$ cat src/rtl/perceptron_pipe_ctrl.sv
`default_nettype none
// ============================================================================
// Module      : perceptron_pipe_ctrl
// Description : Valid/ready pipeline controller for a perceptron datapath.
//               It tracks one valid bit per stage and produces per-stage
//               register enables that collapse bubbles. It keeps an
//               occupancy count and runs a LOAD/RUN/DRAIN mode FSM. In the
//               FSM, upstream acceptance is only allowed in RUN. Weight/bias
//               loads and flush requests first drain the pipeline.
// Ports       : clk         - clock, all state on rising edge
//               reset       - asynchronous active-low reset
//               wb_en_i     - weight/bias load enables (any bit = loading)
//               flush_i     - level request to stop accepting and empty
//               val_i/rdy_o - upstream handshake (rdy_o combinational)
//               val_o/rdy_i - downstream handshake (val_o registered)
//               stage_en_o  - per-stage datapath enables, bit 0 = input
//               occupancy_o - items in flight (registered)
//               busy_o      - occupancy_o != 0
//               state_o     - LOAD=0, RUN=1, DRAIN=2
// Revision    : 1.0 - initial release
// ============================================================================
module perceptron_pipe_ctrl #(
    parameter int DEPTH  = 2,
    parameter int NUM_WB = 2,
    parameter int CNT_W  = $clog2(DEPTH + 1)
) (
    input  logic              clk,
    input  logic              reset,
    input  logic [NUM_WB-1:0] wb_en_i,
    input  logic              flush_i,
    input  logic              val_i,
    output logic              rdy_o,
    output logic              val_o,
    input  logic              rdy_i,
    output logic [DEPTH-1:0]  stage_en_o,
    output logic [CNT_W-1:0]  occupancy_o,
    output logic              busy_o,
    output logic [1:0]        state_o
);

    typedef enum logic [1:0] {
        ST_LOAD  = 2'd0,
        ST_RUN   = 2'd1,
        ST_DRAIN = 2'd2
    } state_t;

    state_t           state_q, state_d;
    logic [DEPTH-1:0] v_q, v_d;
    logic [CNT_W-1:0] occ_q, occ_d;
    logic [DEPTH-1:0] w_en;
    logic             w_accept;
    logic             w_emit;
    logic             w_wb_any;

    // A stage may advance when its successor advances or when it is empty.
    // This lets an empty slot (bubble) be filled even while the output stalls.
    always_comb begin
        logic chain;
        w_en          = '0;
        chain         = rdy_i | ~v_q[DEPTH-1];
        w_en[DEPTH-1] = chain;
        for (int k = DEPTH - 2; k >= 0; k--) begin
            chain   = chain | ~v_q[k];
            w_en[k] = chain;
        end
    end

    assign w_wb_any = |wb_en_i;
    assign rdy_o    = w_en[0] & (state_q == ST_RUN);
    assign w_accept = val_i & rdy_o;
    assign w_emit   = v_q[DEPTH-1] & rdy_i;

    // Valid bits move forward only through enabled stages. The others hold.
    always_comb begin
        v_d = v_q;
        if (w_en[0]) begin
            v_d[0] = w_accept;
        end
        for (int k = 1; k < DEPTH; k++) begin
            if (w_en[k]) begin
                v_d[k] = v_q[k-1];
            end
        end
    end

    // A simultaneous accept and emit leaves the count unchanged. The handshake
    // rules keep the count from going past DEPTH or below zero.
    assign occ_d = occ_q + CNT_W'(w_accept) - CNT_W'(w_emit);

    // The mode FSM uses the registered occupancy, so DRAIN exits one cycle
    // after the last emit.
    always_comb begin
        state_d = state_q;
        case (state_q)
            ST_LOAD: begin
                if (!w_wb_any && !flush_i) begin
                    state_d = ST_RUN;
                end
            end
            ST_RUN: begin
                if (w_wb_any || flush_i) begin
                    state_d = ST_DRAIN;
                end
            end
            ST_DRAIN: begin
                if (occ_q == '0) begin
                    if (w_wb_any) begin
                        state_d = ST_LOAD;
                    end else if (!flush_i) begin
                        state_d = ST_RUN;
                    end
                end
            end
            default: state_d = ST_LOAD;
        endcase
    end

    always_ff @(posedge clk or negedge reset) begin
        if (!reset) begin
            state_q <= ST_LOAD;
            v_q     <= '0;
            occ_q   <= '0;
        end else begin
            state_q <= state_d;
            v_q     <= v_d;
            occ_q   <= occ_d;
        end
    end

    assign val_o       = v_q[DEPTH-1];
    assign stage_en_o  = w_en;
    assign occupancy_o = occ_q;
    assign busy_o      = (occ_q != '0);
    assign state_o     = state_q;

endmodule
`default_nettype wire
$ cat config.mk
export PLATFORM = asap7
export DESIGN_NAME = perceptron_pipe_ctrl
export DESIGN_NICKNAME = d
export VERILOG_FILES = /design/src/rtl/perceptron_pipe_ctrl.sv
export SDC_FILE = /design/constraint.sdc
export NUM_CORES = 1
export LEC_CHECK = 0
export ABC_AREA = 0
export BUFFER_PORTS_ARGS = -buffer_cell BUFx2_ASAP7_75t_R
export CORE_AREA = 3 3 7.1 7.3
export CORNER = TC
export CTS_CLUSTER_SIZE = 20
export DETAILED_ROUTE_END_ITERATION = 6
export DIE_AREA = 0 0 10.1 10.3
export PLACE_DENSITY = 0.53
export SYNTH_ARGS = -nofsm -noshare
export SYNTH_HDL_FRONTEND = slang
export SYNTH_SLANG_ARGS = --single-unit
$ cat constraint.sdc
# times in ps, capacitances in fF
create_clock -name clk -period 270 [get_ports clk]
set_input_delay 13.5 -clock clk [delete_from_list [all_inputs] [get_ports clk]]
set_output_delay 13.5 -clock clk [all_outputs]
set_load 1 [all_outputs]
==> reports/results.tsv <==
stage	metric	value	unit
outcome	status	finished, final reports clean	
critical_path	max_stage_delay	69	ps
placement	dp_hpwl	122.4	um
placement	port_buffers	15	
placement	gp_congestion	0.4757	
timing	setup_viol	0	
clock_network	cts-resized-gates	0	
logic_synthesis	synth-compound-area-share	9.722	%
pwr	p_sw_share	36.36	%
logic_synthesis	synth_area	5.249	um2
critical_path	startpoint	v_q[1]	
detailed_routing	drtIter0Drc	14	
pwr	seq_power_share	39.7	%
timing	tightest_slew	55.96	ps
timing	slew_violations	0	
cells_and_area	final_common_cell	BUFx2	
cells_and_area	num_antenna_cells	0	
cells_and_area	nNetsFinal	73	
placement	dpl.cell_count	89	
floorplan	fp.dieW	10.10	um
logic_synthesis	avgSynthCellArea	0.1312	um2
detailed_routing	drc_errors	0	
grt	grt_max_degree	7	
grt	grt_pass1_wl	208	um
logic_synthesis	ys_warn_count	1	
pwr	pwr-share-clk	18.3	%
logic_synthesis	synth_cells	40	
clock_network	cts_tree	done	
clock_network	insertion_delay	36	ps
detailed_routing	drtAntennaViolNets	0	
detailed_routing	vias	409	
timing	hold_violations	0	
cells_and_area	multi_input_area	2.449	um2
critical_path	cp_cell_sequence	NOR3x1 -> INVx1 -> AND3x1 -> BUFx2	
logic_synthesis	synth_xor_area_share	9.444	%
clock_network	numCtsBuffers	3	
critical_path	path_max_fanout	4	
detailed_routing	top_layer	M5	
timing	period_share	78.85	%
pwr	power_density	14660	nW/um2
min_path	hold_path.class	in -> async	
logic_synthesis	yosys.area_share.simple	27.50	%
critical_path	crit_type	reg -> out	
clock_network	htree_levels	1	
detailed_routing	wl_m2	43	um
pwr	combinationalPowerShare	42.0	%
detailed_routing	dr_wl_m4	28	um
placement	pre_cts_ws	53.39	ps
clock_network	cts_buffer_depth	2	
logic_synthesis	synth_comb_area_leader	simple AND/OR/NAND/NOR gates	
logic_synthesis	synthAdderAreaFrac	0	%
critical_path	cp-start-kind	flop	
detailed_routing	drt_wl_total	138	um
timing	skew	1.574	ps
logic_synthesis	synth_cell_types	19	
cells_and_area	instances_no_fill	94	
critical_path	critical_path.slowest_cell	DFFASRHQNx1	
pwr	vdd_ir_drop_max	3.757	mV
detailed_routing	avgViaCountPerCell	4.351	
cells_and_area	syn_to_final_growth	47.22	%
cells_and_area	seq_area	2.274	um2
floorplan	fp-row-count	15	
timing	period_minus_slack	212.9	ps
floorplan	die_h	10.30	um
timing	max_freq	4.697	GHz
floorplan	die-area	104.0	um2
detailed_routing	dr.pass1.iters	2	
timing	grt_setup_unrepaired	no	
cells_and_area	layout-drive-gt1-share	43.75	%
logic_synthesis	synthArstFlopShare	100.0	%
logic_synthesis	ys_seq_elements	6	
clock_network	cts_root_buf	BUFx2	
detailed_routing	post_drt_wl_per_cell	1.468	um
cells_and_area	fill_cells	101	
critical_path	critical_path_arrival	199	ps
placement	post_dp_cell_area	7.363	um2
grt	grt_overflow	0	
pwr	leakage	5.241	nW
clock_network	clk_pin_slew_worst_paths	13	ps
clock_network	clock-sinks	6	
grt	groute.usage.overall	1.713	%
critical_path	r2r-start	v_q[1]	
pwr	p_int	0.07211	mW
logic_synthesis	synth_ff_type	DFFASRHQNx1	
timing	slew_headroom	82.51	%
floorplan	start_util	32.00	%
critical_path	worstPathRequired	257	ps
detailed_routing	route.m3.wl	56	um
job	max_cap_violations	0	
cells_and_area	final_cell_mix	20 x BUFx2, 8 x INVx1, 6 x DFFASRHQNx1, 6 x TIEHIx1, 4 x AND3x1	
floorplan	io_pins	16	
critical_path	end_kind	primary output	
grt	grt_pass1_vias	405	
cells_and_area	design_area	7.727	um2
timing	setup_ws	57.09	ps
timing	fin_setup_tns	0	ps
floorplan	coreArea	16.40	um2
logic_synthesis	ys_seq_area_share	43.33	%
pwr	p_switching	0.04119	mW
## final timing paths
kind,to,depth (start not counted),slack [ps]
worst min-delay path,state_o[1],3,2
max in group asynchronous,occupancy_o[0],3,253
worst max register to register,occupancy_o[1],4,60
worst max-delay path,rdy_o,4,57
min in group clk,v_q[1],3,19
worst min register to register,v_q[1],1,62
## cell families after synthesis
group                     after synthesis
xor gates and xnor gates                3
buffers and inverters                  10
DFF                                     6
AOI/OAI and AO/OA                       5
other                                   1
and+or+nand+nor                        15
## registers in the layout, indices dropped and copies added (netlist names)
register	cells
v_q	2
occupancy_o	2
state_o	2
## metrics by stage
| stage | power (mW) | hold slack (ps) | utilization (%) |
|---|---|---|---|
| 2_1_floorplan | 0.07509 | -7.663 | - |
| 3_3_place_gp | 0.09384 | 11.48 | 44.89 |
| 3_5_place_dp | 0.09388 | 11.44 | 44.89 |
| 4_1_cts | 0.1152 | 2.472 | 47.11 |
| 5_1_grt | 0.1193 | 1.924 | 47.11 |
| 6_report | 0.1133 | 2.467 | 47.11 |
## power by group through the flow
| stage | combinational [mW] | sequential [mW] | clock, mW |
|---|---|---|---|
| 2_1_floorplan | 0.0314 | 0.0437 | 0 |
| 3_3_place_gp | 0.0482 | 0.0456 | 0 |
| 3_5_place_dp | 0.0481 | 0.0457 | 0 |
| 4_1_cts | 0.0488 | 0.0452 | 0.0212 |
| 5_1_grt | 0.0508 | 0.0460 | 0.0225 |
| 6_report | 0.0476 | 0.0449 | 0.0208 |
## area by class of cell
class	count	share of cell area [%]
clock buffers	3	2.830
flip-flops and latches	6	29.43
inverters	9	5.283
multi-input cells	23	31.70
well taps	30	11.32
tie cells	6	3.396
repair buffers	17	16.04
## Yosys cell counts, types with 2 or more instances
cell         instances  share of area, %
AO21x1               3               5.0
NAND2x1              3               5.0
INVx1                8               6.7
AND3x1               4               6.7
AND2x2               2               3.3
DFFASRHQNx1          6                43
XNOR2x2              2               6.1
## worst max-delay path: cells and delay by family, from the launching register on
| kind | cells | cell delay (ps) |
|---|---|---|
| AND/OR/NAND/NOR | 2 | 53 |
| buffers and inverters | 2 | 41 |
| flip-flops | 1 | 69 |
## routing by layer
layer  vias to the layer above  global-route usage, %
M7                           -                      0
M6                           0                      0
M5                           0                  1.482
M4                           7                  1.965
M3                          27                  2.582
M2                         209                  2.690
M1                         166                      -
## what timing repair did
item                                    4_1_cts  5_1_grt
hold endpoints to repair                      6        0
hold buffers                                  2        0
setup buffers                                 0        0
endpoints found under the setup margin        0        0
Power figures use the tool's default switching activity.
